$ cat config.mk
export PLATFORM = ihp-sg13g2
export DESIGN_NAME = clock_timebase_flat
export DESIGN_NICKNAME = d
export VERILOG_FILES = /design/src/rtl/clock_pkg.sv /design/src/rtl/clock_timebase_if.sv /design/src/rtl/sync_2ff.sv /design/src/rtl/clock_timebase.sv /design/src/flat_wrapper.sv
export SDC_FILE = /design/constraint.sdc
export NUM_CORES = 1
export LEC_CHECK = 0
export BUFFER_PORTS_ARGS = -buffer_cell sg13g2_buf_4
export CAP_MARGIN = 40
export CELL_PAD_IN_SITES_DETAIL_PLACEMENT = 0
export CELL_PAD_IN_SITES_GLOBAL_PLACEMENT = 1
export CORE_UTILIZATION = 54
export CTS_BUF_LIST = sg13g2_buf_8
export CTS_CLUSTER_SIZE = 6
export DETAILED_ROUTE_END_ITERATION = 10
export HOLD_SLACK_MARGIN = 0.03
export PLACE_DENSITY = 0.9
export SLEW_MARGIN = 20
export SYNTH_ARGS = -nofsm -noshare
export SYNTH_HDL_FRONTEND = slang
export SYNTH_SLANG_ARGS = --single-unit
$ cat constraint.sdc
create_clock -name clk -period 2.3 [get_ports clk]
set_clock_uncertainty 0.1 [all_clocks]
set_input_delay 0.23 -clock clk [delete_from_list [all_inputs] [get_ports clk]]
set_output_delay 0.23 -clock clk [all_outputs]
set_load 0.1 [all_outputs]
$ cat src/rtl/clock_pkg.sv
// clock_pkg: shared state encoding and counter sizing for the clock timebase.
package clock_pkg;
  localparam int STATE_W = 2;
  typedef enum logic [STATE_W-1:0] {
    S_WAIT  = 2'd0,
    S_RUN   = 2'd1,
    S_FAULT = 2'd2
  } state_t;
  function automatic int cnt_w(input int n);
    return (n > 1) ? $clog2(n) : 1;
  endfunction
endpackage

$ cat src/rtl/clock_timebase_if.sv
// clock_timebase_if: lock/enable inputs and reset/strobe outputs of the timebase.
interface clock_timebase_if;
  import clock_pkg::*;
  logic               locked;
  logic               en;
  logic               rstOut;
  logic               tick;
  logic               tickSlow;
  logic [STATE_W-1:0] state;
  modport master (output locked, en, input rstOut, tick, tickSlow, state);
  modport slave  (input locked, en, output rstOut, tick, tickSlow, state);
endinterface

$ cat src/rtl/sync_2ff.sv
// sync_2ff: single-bit two-flop synchroniser for asynchronous inputs.
module sync_2ff (
  input  logic clk,
  input  logic rst,
  input  logic d,
  output logic q
);
  (* ASYNC_REG = "TRUE" *) logic meta_q;
  (* ASYNC_REG = "TRUE" *) logic sync_q;
  logic meta_d, sync_d;
  always_comb begin
    meta_d = rst ? 1'b0 : d;
    sync_d = rst ? 1'b0 : meta_q;
  end
  always_ff @(posedge clk) begin
    meta_q <= meta_d;
    sync_q <= sync_d;
  end
  assign q = sync_q;
endmodule

$ cat src/rtl/clock_timebase.sv
// clock_timebase: holds downstream reset until MMCM lock is stable, then emits base and slow ticks.
module clock_timebase
  import clock_pkg::*;
#(
  parameter int C_CLK_FRQ   = 10_000_000,
  parameter int C_TICK_FRQ  = 1_000,
  parameter int C_SLOW_DIV  = 1_000,
  parameter int C_LOCK_WAIT = 1024
) (
  input logic              clk,
  input logic              rst,
  clock_timebase_if.slave  bus
);
  localparam int C_DIV  = C_CLK_FRQ / C_TICK_FRQ;
  localparam int DIV_W  = cnt_w(C_DIV);
  localparam int SLOW_W = cnt_w(C_SLOW_DIV);
  localparam int LOCK_W = cnt_w(C_LOCK_WAIT);
  localparam logic [DIV_W-1:0]  DIV_LAST  = DIV_W'(C_DIV - 1);
  localparam logic [SLOW_W-1:0] SLOW_LAST = SLOW_W'(C_SLOW_DIV - 1);
  localparam logic [LOCK_W-1:0] LOCK_LAST = LOCK_W'(C_LOCK_WAIT - 1);
  if ((C_CLK_FRQ % C_TICK_FRQ) != 0 || C_DIV < 2 || C_SLOW_DIV < 1 || C_LOCK_WAIT < 1) begin : g_param_err
    $error("clock_timebase: invalid parameter set");
  end
  logic lock_s;
  sync_2ff u_lock_sync (.clk(clk), .rst(rst), .d(bus.locked), .q(lock_s));
  state_t              state_q, state_d;
  logic [LOCK_W-1:0]   lock_cnt_q, lock_cnt_d;
  logic [DIV_W-1:0]    div_cnt_q, div_cnt_d;
  logic [SLOW_W-1:0]   slow_cnt_q, slow_cnt_d;
  logic                rst_out_q, rst_out_d;
  logic                tick_q, tick_d;
  logic                tick_slow_q, tick_slow_d;
  logic                stay_run, step, wrap;
  // Unused encoding 3 falls into the S_WAIT branch.
  always_comb begin
    state_d     = state_q == S_RUN   ? (lock_s ? S_RUN : S_FAULT) :
                  state_q == S_FAULT ? S_WAIT :
                  (lock_s && lock_cnt_q == LOCK_LAST) ? S_RUN : S_WAIT;
    stay_run    = state_q == S_RUN && state_d == S_RUN;
    step        = stay_run && bus.en;
    wrap        = step && div_cnt_q == DIV_LAST;
    lock_cnt_d  = (state_q != S_FAULT && state_d == S_WAIT && lock_s) ? lock_cnt_q + LOCK_W'(1) : '0;
    div_cnt_d   = (!stay_run || wrap) ? '0 : step ? div_cnt_q + DIV_W'(1) : div_cnt_q;
    slow_cnt_d  = !stay_run ? '0 : !wrap ? slow_cnt_q : slow_cnt_q == SLOW_LAST ? '0 : slow_cnt_q + SLOW_W'(1);
    tick_d      = wrap;
    tick_slow_d = wrap && slow_cnt_q == SLOW_LAST;
    rst_out_d   = state_d != S_RUN;
  end
  always_ff @(posedge clk) begin
    if (rst) begin
      state_q     <= S_WAIT;
      lock_cnt_q  <= '0;
      div_cnt_q   <= '0;
      slow_cnt_q  <= '0;
      rst_out_q   <= 1'b1;
      tick_q      <= 1'b0;
      tick_slow_q <= 1'b0;
    end else begin
      state_q     <= state_d;
      lock_cnt_q  <= lock_cnt_d;
      div_cnt_q   <= div_cnt_d;
      slow_cnt_q  <= slow_cnt_d;
      rst_out_q   <= rst_out_d;
      tick_q      <= tick_d;
      tick_slow_q <= tick_slow_d;
    end
  end
  assign bus.rstOut   = rst_out_q;
  assign bus.tick     = tick_q;
  assign bus.tickSlow = tick_slow_q;
  assign bus.state    = state_q;
endmodule

$ cat src/flat_wrapper.sv
// flat-port wrapper written by rule: the top's interface ports become plain ports
module clock_timebase_flat import clock_pkg::*;
#(
  parameter int C_CLK_FRQ   = 10_000_000,
  parameter int C_TICK_FRQ  = 1_000,
  parameter int C_SLOW_DIV  = 1_000,
  parameter int C_LOCK_WAIT = 1024
)
  (clk, rst, bus_locked, bus_en, bus_rstOut, bus_tick, bus_tickSlow, bus_state);
  clock_timebase_if bus_i ();
  input logic clk;
  input logic rst;
  input wire logic [$bits(bus_i.locked)-1:0] bus_locked;
  input wire logic [$bits(bus_i.en)-1:0] bus_en;
  output wire logic [$bits(bus_i.rstOut)-1:0] bus_rstOut;
  output wire logic [$bits(bus_i.tick)-1:0] bus_tick;
  output wire logic [$bits(bus_i.tickSlow)-1:0] bus_tickSlow;
  output wire logic [$bits(bus_i.state)-1:0] bus_state;
  assign bus_i.locked = bus_locked;
  assign bus_i.en = bus_en;
  assign bus_rstOut = bus_i.rstOut;
  assign bus_tick = bus_i.tick;
  assign bus_tickSlow = bus_i.tickSlow;
  assign bus_state = bus_i.state;
  clock_timebase #(.C_CLK_FRQ(C_CLK_FRQ), .C_TICK_FRQ(C_TICK_FRQ), .C_SLOW_DIV(C_SLOW_DIV), .C_LOCK_WAIT(C_LOCK_WAIT)) u_core (.clk(clk), .rst(rst), .bus(bus_i));
endmodule
==> impl_metrics.py, run 1 <==
metrics = {
    "status": {
        "status": "finished, final reports clean",
    },
    "critical_path": {
        "reg2reg_to": "u_core.div_cnt_q[11]",
        "slowest_stage": "nand3_1",
        "start_kind": "flop",
        "r2r-start": "u_core.bus.state[1]",
        "critPathCaptureType": "flop",
        "ff2ff_setup_slack_ps": 830,
        "critical-path-max-stage-delay_ps": 240,
        "reg2regPathDepth": 6,
        "worstPathArrival_ps": 1420,
        "crit_start": "u_core.bus.state[1]",
        "path_cells": "nand2b_2 -> nor3_2 -> nand3_1 -> nand2_1 -> buf_1 -> nor2_1",
        "path_class": "flop to flop",
        "worstPathMaxFanout": 8,
        "worstPathRequired_ps": 2250,
    },
    "placement": {
        "portBuffers": 8,
        "dp.cells": 243,
        "gp_congestion": 0.449,
        "hpwl_mm": 3.43,
    },
    "drt": {
        "vias_per_cell": 5.31,
        "ant_nets": 0,
        "finalWirelength_mm": 4.52,
        "avgRoutedWirePerCell_um": 17.4,
        "drc": 0,
        "drtIter0Drc": 81,
        "vias": 1376,
        "dr.pass1.iters": 4,
    },
    "timing": {
        "max_slew_margin": 0.893,
        "fin_crit_sh": 0.641,
        "slew_viol_final": 0,
        "rsz0062_at_grt": "false",
        "max_freq_mhz": 678,
        "setup_viol": 0,
        "worstMarginPinSlew_ps": 268,
        "drv_fanout": 0,
        "period_needed_ps": 1470,
        "final.setup.tns_ps": 0,
        "hold_viol_final": 0,
    },
    "power_and_ir_drop": {
        "power_frac_clock": 0.330,
        "p_comb_frac": 0.010,
        "leakage_nw": 151,
        "switchingPower_uw": 199,
        "p_int_mw": 1.27,
        "ir_worst_vdd_mv": 1.81,
        "switching_share": 0.136,
        "p_per_area_mw_per_mm2": 350,
        "power_frac_seq": 0.660,
    },
    "finish": {
        "n_antenna_cell": 0,
        "synthToLayoutAreaGrowth_pct": 18.6,
        "num-nets-final": 258,
        "layout-drive-gt1-share": 0.0888,
        "stdcell_count": 259,
    },
    "clock_tree": {
        "cts_setup_buffers": 0,
        "root_buffer": "buf_8",
        "cts.repair.resized": 0,
        "cts.path.max_buffers": 2,
        "cts.reportedPaths.clkPinSlew_ps": 30,
        "cts-hold-fix-buffers": 0,
        "htree_levels": 3,
        "clkSinkCount": 41,
        "cts_buffers": 9,
        "clock_latency_ps": 170,
        "cts_tree": "done",
    },
    "yosys": {
        "synth_seq_area_share": 0.569,
        "synth_area_leaders": "dfrbpq_1, nor2_1, xor2_1, xnor2_1, nand2_1",
        "yosys.area.top_type_share": 0.569,
        "yosysUniqueCellTypes": 28,
        "syn_inst": 195,
        "postSynthAreaPerCell_um2": 18.1,
        "synth.largest_area_cell": "dfrbpq_1",
        "ys_ff_latch": 41,
        "synth.cell_area_mm2": 0.00353,
        "yosys_warnings": 1,
    },
    "global_routing": {
        "antenna_found_initial": 0,
        "grt_max_degree": 9,
        "overflow": 0,
        "grt_pass1_vias": 1449,
        "grt_use_total": 0.0532,
        "grt_first_pass_wirelength_mm": 8.01,
    },
    "floorplanning": {
        "core_mm2": 0.00636,
        "io_pins": 9,
        "n_tap_cell": 0,
        "dieHeight_um": 116,
        "die_width_um": 116,
        "die_area_mm2": 0.0134,
        "initial_core_util": 0.555,
        "rows": 21,
    },
    "flow_run": {
        "drv_cap": 0,
    },
    "min_path": {
        "hold_start": "rst",
        "min_path_cells": 2,
        "min_path_type": "input port to flop",
        "whs_endpoint": "u_core.u_lock_sync.q",
    },
}
-- worst max-delay path by stage --
stage | to | slack [ps] | depth (start not counted)
3_5_place_dp | u_core.div_cnt_q[11] | 810 | 7
4_1_cts | u_core.div_cnt_q[11] | 820 | 6
5_1_grt | u_core.div_cnt_q[11] | 680 | 6
6_report | u_core.div_cnt_q[11] | 830 | 6
3_3_place_gp | u_core.div_cnt_q[4] | 860 | 7
2_1_floorplan | u_core.div_cnt_q[10] | 730 | 5
-- placed cells by master, fill, tap and decap left out, drive strengths merged, types with 4 or more instances in the layout --
cell,n
a21oi,8
and3,4
buf,20
dfrbpq,41
inv,19
nand2,14
nand3,11
nand4,9
nor2,33
nor2b,4
o21ai,8
or3,6
tiehi,41
xnor2,10
xor2,16
-- sequential cells by signal (all words and copies together), names as in the netlist, 2 cells and up --
signal and cells:
u_core.div_cnt_q 14, u_core.slow_cnt_q 10, u_core.lock_cnt_q 10, u_core.bus.state 2
-- critical path: cells and delay by family, from the launching register on --
| family | cells | cell delay, ps |
|---|---|---|
| flops | 1 | 200 |
| buf+inv | 1 | 190 |
| simple gates | 5 | 850 |
-- cell families (layout without fill, tap and decap cells) --
| kind of cell | Yosys count | in the layout | synth area share |
|---|---|---|---|
| and+or+nand+nor | 96 | 96 | 0.256 |
| other | 1 | 41 | 0.00206 |
| xor gates and xnor gates | 26 | 26 | 0.107 |
| DFF | 41 | 41 | 0.569 |
| AOI/OAI and AO/OA | 16 | 16 | 0.0411 |
| buffers and inverters | 15 | 39 | 0.0252 |
-- power by group through the flow --
| stage | Combinational, mW | Sequential [mW] | Clock (mW) |
|---|---|---|---|
| 6_report | 0.0149 | 0.966 | 0.483 |
| 5_1_grt | 0.0177 | 0.965 | 0.523 |
| 4_1_cts | 0.0138 | 0.966 | 0.494 |
| 3_5_place_dp | 0.0136 | 0.974 | 0 |
| 3_3_place_gp | 0.0136 | 0.974 | 0 |
| 2_1_floorplan | 0.00941 | 0.974 | 0 |
-- Yosys cell counts (all sizes together) --
| master | number |
|---|---|
| dfrbpq | 41 |
| nor2 | 33 |
| xor2 | 16 |
| nand2 | 14 |
| inv | 12 |
| nand3 | 11 |
| xnor2 | 10 |
| nand4 | 9 |
| a21oi | 8 |
| o21ai | 8 |
| or3 | 6 |
| and3 | 4 |
| nor2b | 4 |
| buf | 3 |
| nand2b | 3 |
| nor3 | 3 |
| nor4 | 3 |
| and4 | 2 |
| and2 | 1 |
| nand3b | 1 |
| or2 | 1 |
| or4 | 1 |
| tiehi | 1 |
-- metal layers --
layer	GRT usage	vias up	wire, µm
Metal3	0.0799	15	1920
Metal1	-	770	-
Metal2	0.141	591	2540
Metal4	0	0	61
Metal5	0	-	0
-- cell type report --
class	count	area, µm²
inverters	12	65.3
tie cells	41	298
multi-input cells	138	1420
clock buffers	9	212
repair buffers	11	138
clock inverters	7	38.1
fillers	319	2180
flip-flops and latches	41	2010
-- stage by stage --
stage | hold WS (ps) | power, mW | instance area [µm²] | utilization | worst slack, ps
6_report | 113 | 1.46 | 4180 | 0.658 | 825
3_5_place_dp | 149 | 0.988 | 3930 | 0.618 | 810
5_1_grt | 104 | 1.51 | 4180 | 0.658 | 682
4_1_cts | 109 | 1.47 | 4180 | 0.658 | 823
3_3_place_gp | 147 | 0.988 | 3930 | 0.618 | 857
2_1_floorplan | 143 | 0.984 | 3820 | - | 735
No activity file was read; power rests on OpenSTA's default activity.
==> run 2: changes to the inputs <==
--- a/config.mk
+++ b/config.mk
@@ -9,12 +9,12 @@
 export CAP_MARGIN = 40
 export CELL_PAD_IN_SITES_DETAIL_PLACEMENT = 0
 export CELL_PAD_IN_SITES_GLOBAL_PLACEMENT = 1
-export CORE_UTILIZATION = 54
+export CORE_UTILIZATION = 46
 export CTS_BUF_LIST = sg13g2_buf_8
 export CTS_CLUSTER_SIZE = 6
 export DETAILED_ROUTE_END_ITERATION = 10
 export HOLD_SLACK_MARGIN = 0.03
-export PLACE_DENSITY = 0.9
+export PLACE_DENSITY = 0.81
 export SLEW_MARGIN = 20
 export SYNTH_ARGS = -nofsm -noshare
 export SYNTH_HDL_FRONTEND = slang
==> constraint.sdc (replaced) <==
create_clock -name clk -period 1.3 [get_ports clk]
set_clock_uncertainty 0.1 [all_clocks]
set_input_delay 0.13 -clock clk [delete_from_list [all_inputs] [get_ports clk]]
set_output_delay 0.13 -clock clk [all_outputs]
set_load 0.1 [all_outputs]
==> run 2 against run 1 <==
Effect of this change:
- non-clock buffer count is 25 higher
- critical endpoint is now u_core.slow_cnt_q[7]
- sequential power rose by 77%
- combinational power up 120%
- cell area is 7.9% higher
- largest power group unchanged
- largest cell class unchanged
==> impl_metrics.py, run 2 (synthesized netlist as in run 1, its figures left out) <==
metrics = {
    "drt": {
        "ant_nets": 0,
        "vias_per_cell": 4.97,
        "avgRoutedWirePerCell_um": 19.0,
        "dr.pass1.iters": 4,
        "finalWirelength_mm": 5.39,
        "drtIter0Drc": 64,
        "vias": 1411,
        "drc": 0,
    },
    "floorplanning": {
        "dieHeight_um": 123,
        "io_pins": 9,
        "rows": 22,
        "initial_core_util": 0.488,
        "core_mm2": 0.00722,
        "die_area_mm2": 0.0150,
        "die_width_um": 123,
        "n_tap_cell": 0,
    },
    "critical_path": {
        "slowest_stage": "dfrbpq_1",
        "path_class": "flop to flop",
        "critical-path-max-stage-delay_ps": 200,
        "ff2ff_setup_slack_ps": 10,
        "start_kind": "flop",
        "r2r-start": "u_core.div_cnt_q[10]",
        "worstPathRequired_ps": 1250,
        "reg2reg_to": "u_core.slow_cnt_q[7]",
        "worstPathMaxFanout": 8,
        "critPathCaptureType": "flop",
        "reg2regPathDepth": 7,
        "worstPathArrival_ps": 1240,
        "path_cells": "and3_1 -> and4_2 -> nand4_1 -> buf_2 -> buf_1 -> o21ai_1 -> a21oi_1",
    },
    "finish": {
        "regMostFlops": "u_core.div_cnt_q",
        "stdcell_count": 284,
        "regArea_mm2": 0.00202,
        "multi_input_area_mm2": 0.00146,
        "largest_registers": "u_core.div_cnt_q x14, u_core.lock_cnt_q x10, u_core.slow_cnt_q x10",
        "layout-drive-gt1-share": 0.162,
        "num-nets-final": 283,
        "final_common_cell": "tiehi",
        "n_antenna_cell": 0,
        "largest_register_ffs": 14,
        "synthToLayoutAreaGrowth_pct": 27.9,
        "final_area_mm2": 0.00451,
        "fillers": 385,
        "final_cell_mix": "tiehi, dfrbpq_1, nor2_1",
    },
    "min_path": {
        "min_path_cells": 1,
        "whs_endpoint": "u_core.u_lock_sync.q",
        "min_path_type": "flop to flop",
        "hold_start": "u_core.u_lock_sync.meta_q",
    },
    "clock_tree": {
        "clkSinkCount": 41,
        "root_buffer": "buf_8",
        "clock_latency_ps": 170,
        "cts.reportedPaths.clkPinSlew_ps": 30,
        "cts_tree": "done",
        "cts_buffers": 9,
        "htree_levels": 3,
        "cts.path.max_buffers": 2,
    },
    "timing": {
        "max_slew_margin": 0.906,
        "rsz0062_at_grt": "true",
        "fin_crit_sh": 0.992,
        "max_freq_mhz": 776,
        "hold_viol_final": 0,
        "drv_fanout": 0,
        "setup_viol": 0,
        "slew_viol_final": 0,
        "period_needed_ps": 1290,
        "worstMarginPinSlew_ps": 234,
    },
    "power_and_ir_drop": {
        "ir_worst_vdd_mv": 3.71,
        "power_mw": 2.62,
        "leakage_nw": 189,
        "p_per_area_mw_per_mm2": 580,
    },
    "status": {
        "status": "finished, final reports clean",
    },
    "global_routing": {
        "grt_first_pass_wirelength_mm": 8.76,
        "grt_pass1_vias": 1495,
        "grt_max_degree": 9,
        "grt_use_total": 0.0524,
        "antenna_found_initial": 0,
        "overflow": 0,
    },
    "placement": {
        "place_area_mm2": 0.00410,
        "hpwl_mm": 3.90,
        "gp_congestion": 0.452,
        "portBuffers": 8,
        "dp.cells": 259,
    },
    "flow_run": {
        "drv_cap": 0,
    },
}
## run 2: changes by cell type in the layout (fill, tap and decap cells not counted), sizes merged
cell and delta:
buf +22, dlygate4sd3 +3
## run 2: final cells by class
type,instances,share of cell area
Sequential cell,41,0.447
Multi-Input combinational cell,138,0.324
Timing Repair Buffer,36,0.0932
Tie cell,41,0.0659
Clock buffer,9,0.0470
Inverter,12,0.0145
Clock inverter,7,0.00844
## run 2: worst max-delay path, delay by kind of cell (launching register included)
kind	cells	cell delay, ps
buffers and inverters	2	230
flip-flops	1	200
AO/OA/AOI/OAI	2	150
AND/OR/NAND/NOR	3	500
## run 2: timing repair
action	CTS	global route
hold buffers	3	0
setup endpoints to repair	0	19
setup buffers	0	7
resized for setup	0	15
hold endpoints to repair	5	0
## run 2: how the worst max path moves through the flow
stage	startpoint	endpoint	slack, ps
after global routing	u_core.div_cnt_q[1]	u_core.div_cnt_q[13]	-80
after CTS	u_core.div_cnt_q[10]	u_core.slow_cnt_q[7]	0.8
after floorplan	u_core.bus.state[1]	u_core.div_cnt_q[10]	-90
final	u_core.div_cnt_q[10]	u_core.slow_cnt_q[7]	10
after detailed placement	u_core.div_cnt_q[10]	u_core.slow_cnt_q[8]	20
after global placement	u_core.div_cnt_q[10]	u_core.slow_cnt_q[6]	50
## run 2: metrics by stage
step | setup TNS, ps | setup slack [ps] | utilization | hold slack [ps]
4_1_cts | 0 | 0.764 | 0.609 | 168
3_5_place_dp | 0 | 15.6 | 0.568 | 159
3_3_place_gp | 0 | 50.7 | 0.568 | 149
5_1_grt | -742 | -78.4 | 0.625 | 171
6_report | 0 | 11.0 | 0.625 | 165
2_1_floorplan | -931 | -91.5 | - | 82.8
## run 2: report_power, final
part	total (mW)	switching, mW	internal, mW
clock network	0.876	0.351	0.525
registers	1.71	0.00155	1.71
logic	0.0324	0.0200	0.0124
total	2.62	0.373	2.24
## run 2: per-layer routing
metal | wire (µm) | global-route usage | vias up
Metal2 | 3300 | 0.144 | 584
Metal1 | - | - | 819
Metal5 | 0 | 0 | -
Metal3 | 2060 | 0.0747 | 8
Metal4 | 27 | 0 | 0
==> run 3: changes to the inputs <==
--- a/config.mk
+++ b/config.mk
@@ -6,15 +6,15 @@
 export NUM_CORES = 1
 export LEC_CHECK = 0
 export BUFFER_PORTS_ARGS = -buffer_cell sg13g2_buf_4
-export CAP_MARGIN = 40
+export CAP_MARGIN = 25
 export CELL_PAD_IN_SITES_DETAIL_PLACEMENT = 0
 export CELL_PAD_IN_SITES_GLOBAL_PLACEMENT = 1
-export CORE_UTILIZATION = 46
+export CORE_UTILIZATION = 54
 export CTS_BUF_LIST = sg13g2_buf_8
 export CTS_CLUSTER_SIZE = 6
 export DETAILED_ROUTE_END_ITERATION = 10
 export HOLD_SLACK_MARGIN = 0.03
-export PLACE_DENSITY = 0.81
+export PLACE_DENSITY = 0.9
 export SLEW_MARGIN = 20
 export SYNTH_ARGS = -nofsm -noshare
 export SYNTH_HDL_FRONTEND = slang
==> constraint.sdc (replaced) <==
create_clock -name clk -period 1.6 [get_ports clk]
set_clock_uncertainty 0.1 [all_clocks]
set_input_delay 0.16 -clock clk [delete_from_list [all_inputs] [get_ports clk]]
set_output_delay 0.16 -clock clk [all_outputs]
set_load 0.1 [all_outputs]
==> run 3 against run 2 <==
Effect of this change:
- clock power is 21% lower
- routed wire length down 19%
- critical path type unchanged
- count of clock-buffer cells in the layout stayed put
- global-route usage down 0.30 points
==> impl_metrics.py, run 3 (synthesized netlist as in run 1, its figures left out) <==
metrics = {
    "status": {
        "status": "finished, final reports clean",
    },
    "floorplanning": {
        "core_mm2": 0.00636,
        "rows": 21,
        "dieHeight_um": 116,
        "die_width_um": 116,
        "die_area_mm2": 0.0134,
        "initial_core_util": 0.555,
        "io_pins": 9,
        "n_tap_cell": 0,
    },
    "timing": {
        "fin_crit_sh": 0.907,
        "whs_ps": 43.2,
        "period_needed_ps": 1450,
        "hold_viol_final": 0,
        "max_slew_margin": 0.883,
        "worstMarginPinSlew_ps": 293,
        "drv_fanout": 0,
        "setup_viol": 0,
        "rsz0062_at_grt": "false",
        "slew_viol_final": 0,
        "max_freq_mhz": 689,
        "final.setup.tns_ps": 0,
    },
    "placement": {
        "portBuffers": 8,
        "hpwl_mm": 3.34,
        "dp.cells": 245,
        "gp_congestion": 0.454,
        "place_area_mm2": 0.00395,
    },
    "finish": {
        "fillers": 316,
        "multi_input_area_mm2": 0.00142,
        "largest_registers": "u_core.div_cnt_q x14, u_core.lock_cnt_q x10, u_core.slow_cnt_q x10",
        "postLayoutCoreUtil": 0.660,
        "regMostFlops": "u_core.div_cnt_q",
        "final_cell_mix": "dfrbpq_1, tiehi, nor2_1",
        "n_antenna_cell": 0,
        "regArea_mm2": 0.00201,
        "synthToLayoutAreaGrowth_pct": 19.0,
        "num-nets-final": 260,
        "stdcell_count": 261,
        "layout-drive-gt1-share": 0.0881,
        "largest_register_ffs": 14,
        "final_area_mm2": 0.00420,
    },
    "clock_tree": {
        "cts_buffers": 9,
        "root_buffer": "buf_8",
        "cts.path.max_buffers": 2,
        "cts.reportedPaths.clkPinSlew_ps": 30,
        "cts_tree": "done",
        "htree_levels": 3,
        "clkSinkCount": 41,
        "clock_latency_ps": 170,
        "cts.repair.resized": 0,
    },
    "critical_path": {
        "slowest_stage": "o21ai_1",
        "worstPathRequired_ps": 1540,
        "worstPathArrival_ps": 1390,
        "reg2regPathDepth": 5,
        "path_class": "flop to flop",
        "critical-path-max-stage-delay_ps": 320,
        "start_kind": "flop",
        "critPathCaptureType": "flop",
        "worstPathMaxFanout": 7,
        "path_cells": "nand2b_2 -> nor3_2 -> nand4_1 -> o21ai_1 -> a21oi_1",
    },
    "drt": {
        "dr.pass1.iters": 4,
        "wl_metal2_mm": 2.51,
        "vias_per_cell": 5.18,
        "ant_nets": 0,
        "drtIter0Drc": 52,
        "vias": 1351,
        "dr_wl_metal4_um": 60,
        "finalWirelength_mm": 4.35,
        "dr_wl_metal3_mm": 1.78,
        "drc": 0,
        "avgRoutedWirePerCell_um": 16.7,
    },
    "global_routing": {
        "antenna_found_initial": 0,
        "grt_use_total": 0.0493,
        "grt_max_degree": 9,
        "grt_first_pass_wirelength_mm": 7.39,
        "grt_pass1_vias": 1366,
        "overflow": 0,
    },
    "min_path": {
        "min_path_cells": 2,
        "min_path_type": "input port to flop",
    },
    "power_and_ir_drop": {
        "p_per_area_mw_per_mm2": 501,
        "ir_worst_vdd_mv": 2.11,
        "leakage_nw": 153,
    },
    "flow_run": {
        "drv_cap": 0,
    },
}
-- run 3: cell types whose count changed in the layout (fill, tap and decap cells not counted), moves of 3 or more --
cell	before	now
buf_1	16	5
buf_2	5	0
buf_8	13	9
dfrbpq_1	37	41
dfrbpq_2	4	0
nand2_1	10	14
nand2_2	4	0
a21oi_1	5	8
a21oi_2	3	0
dlygate4sd3_1	3	0
-- run 3: through the flow --
stage	power, mW	setup WS [ps]
floorplan	1.41	35.0
detailed placement	1.42	128
CTS	2.12	128
global placement	1.42	206
finish	2.10	148
global route	2.16	5.68
-- run 3: layout make-up --
type                            instances  area share
Sequential cell                        41       0.478
Multi-Input combinational cell        138       0.339
Tie cell                               41      0.0709
Clock buffer                            9      0.0506
Timing Repair Buffer                   13      0.0363
Inverter                               12      0.0156
Clock inverter                          7     0.00908
-- run 3: worst paths after layout --
path         slack (ps)                       from                   endpoint
max reg2reg         150        u_core.bus.state[1]       u_core.slow_cnt_q[8]
min                  40                 bus_locked  u_core.u_lock_sync.meta_q
min reg2reg         160  u_core.u_lock_sync.meta_q       u_core.u_lock_sync.q
max                 150        u_core.bus.state[1]       u_core.slow_cnt_q[8]
-- run 3: power breakdown --
group | internal, mW | total, mW | switching (mW)
sequential | 1.39 | 1.39 | 0.00123
clock | 0.426 | 0.692 | 0.267
combinational | 0.00614 | 0.0214 | 0.0152
total | 1.82 | 2.10 | 0.283
-- run 3: metal layers --
metal,vias to the layer above,GRT usage,part of all wire
Metal1,773,-,-
Metal2,563,0.134,0.58
Metal3,15,0.0715,0.41
Metal4,0,0,0.014
Metal5,-,0,0
-- run 3: critical path, delay by kind of cell, from the launching register on --
family | cells | cell delay [ps]
simple gates | 3 | 620
compound gates | 2 | 400
flops | 1 | 200
-- run 3: repair_timing --
action                                  4_1_cts  5_1_grt
endpoints found under the setup margin        0        2
hold buffers                                  0        0
setup buffers                                 0        0
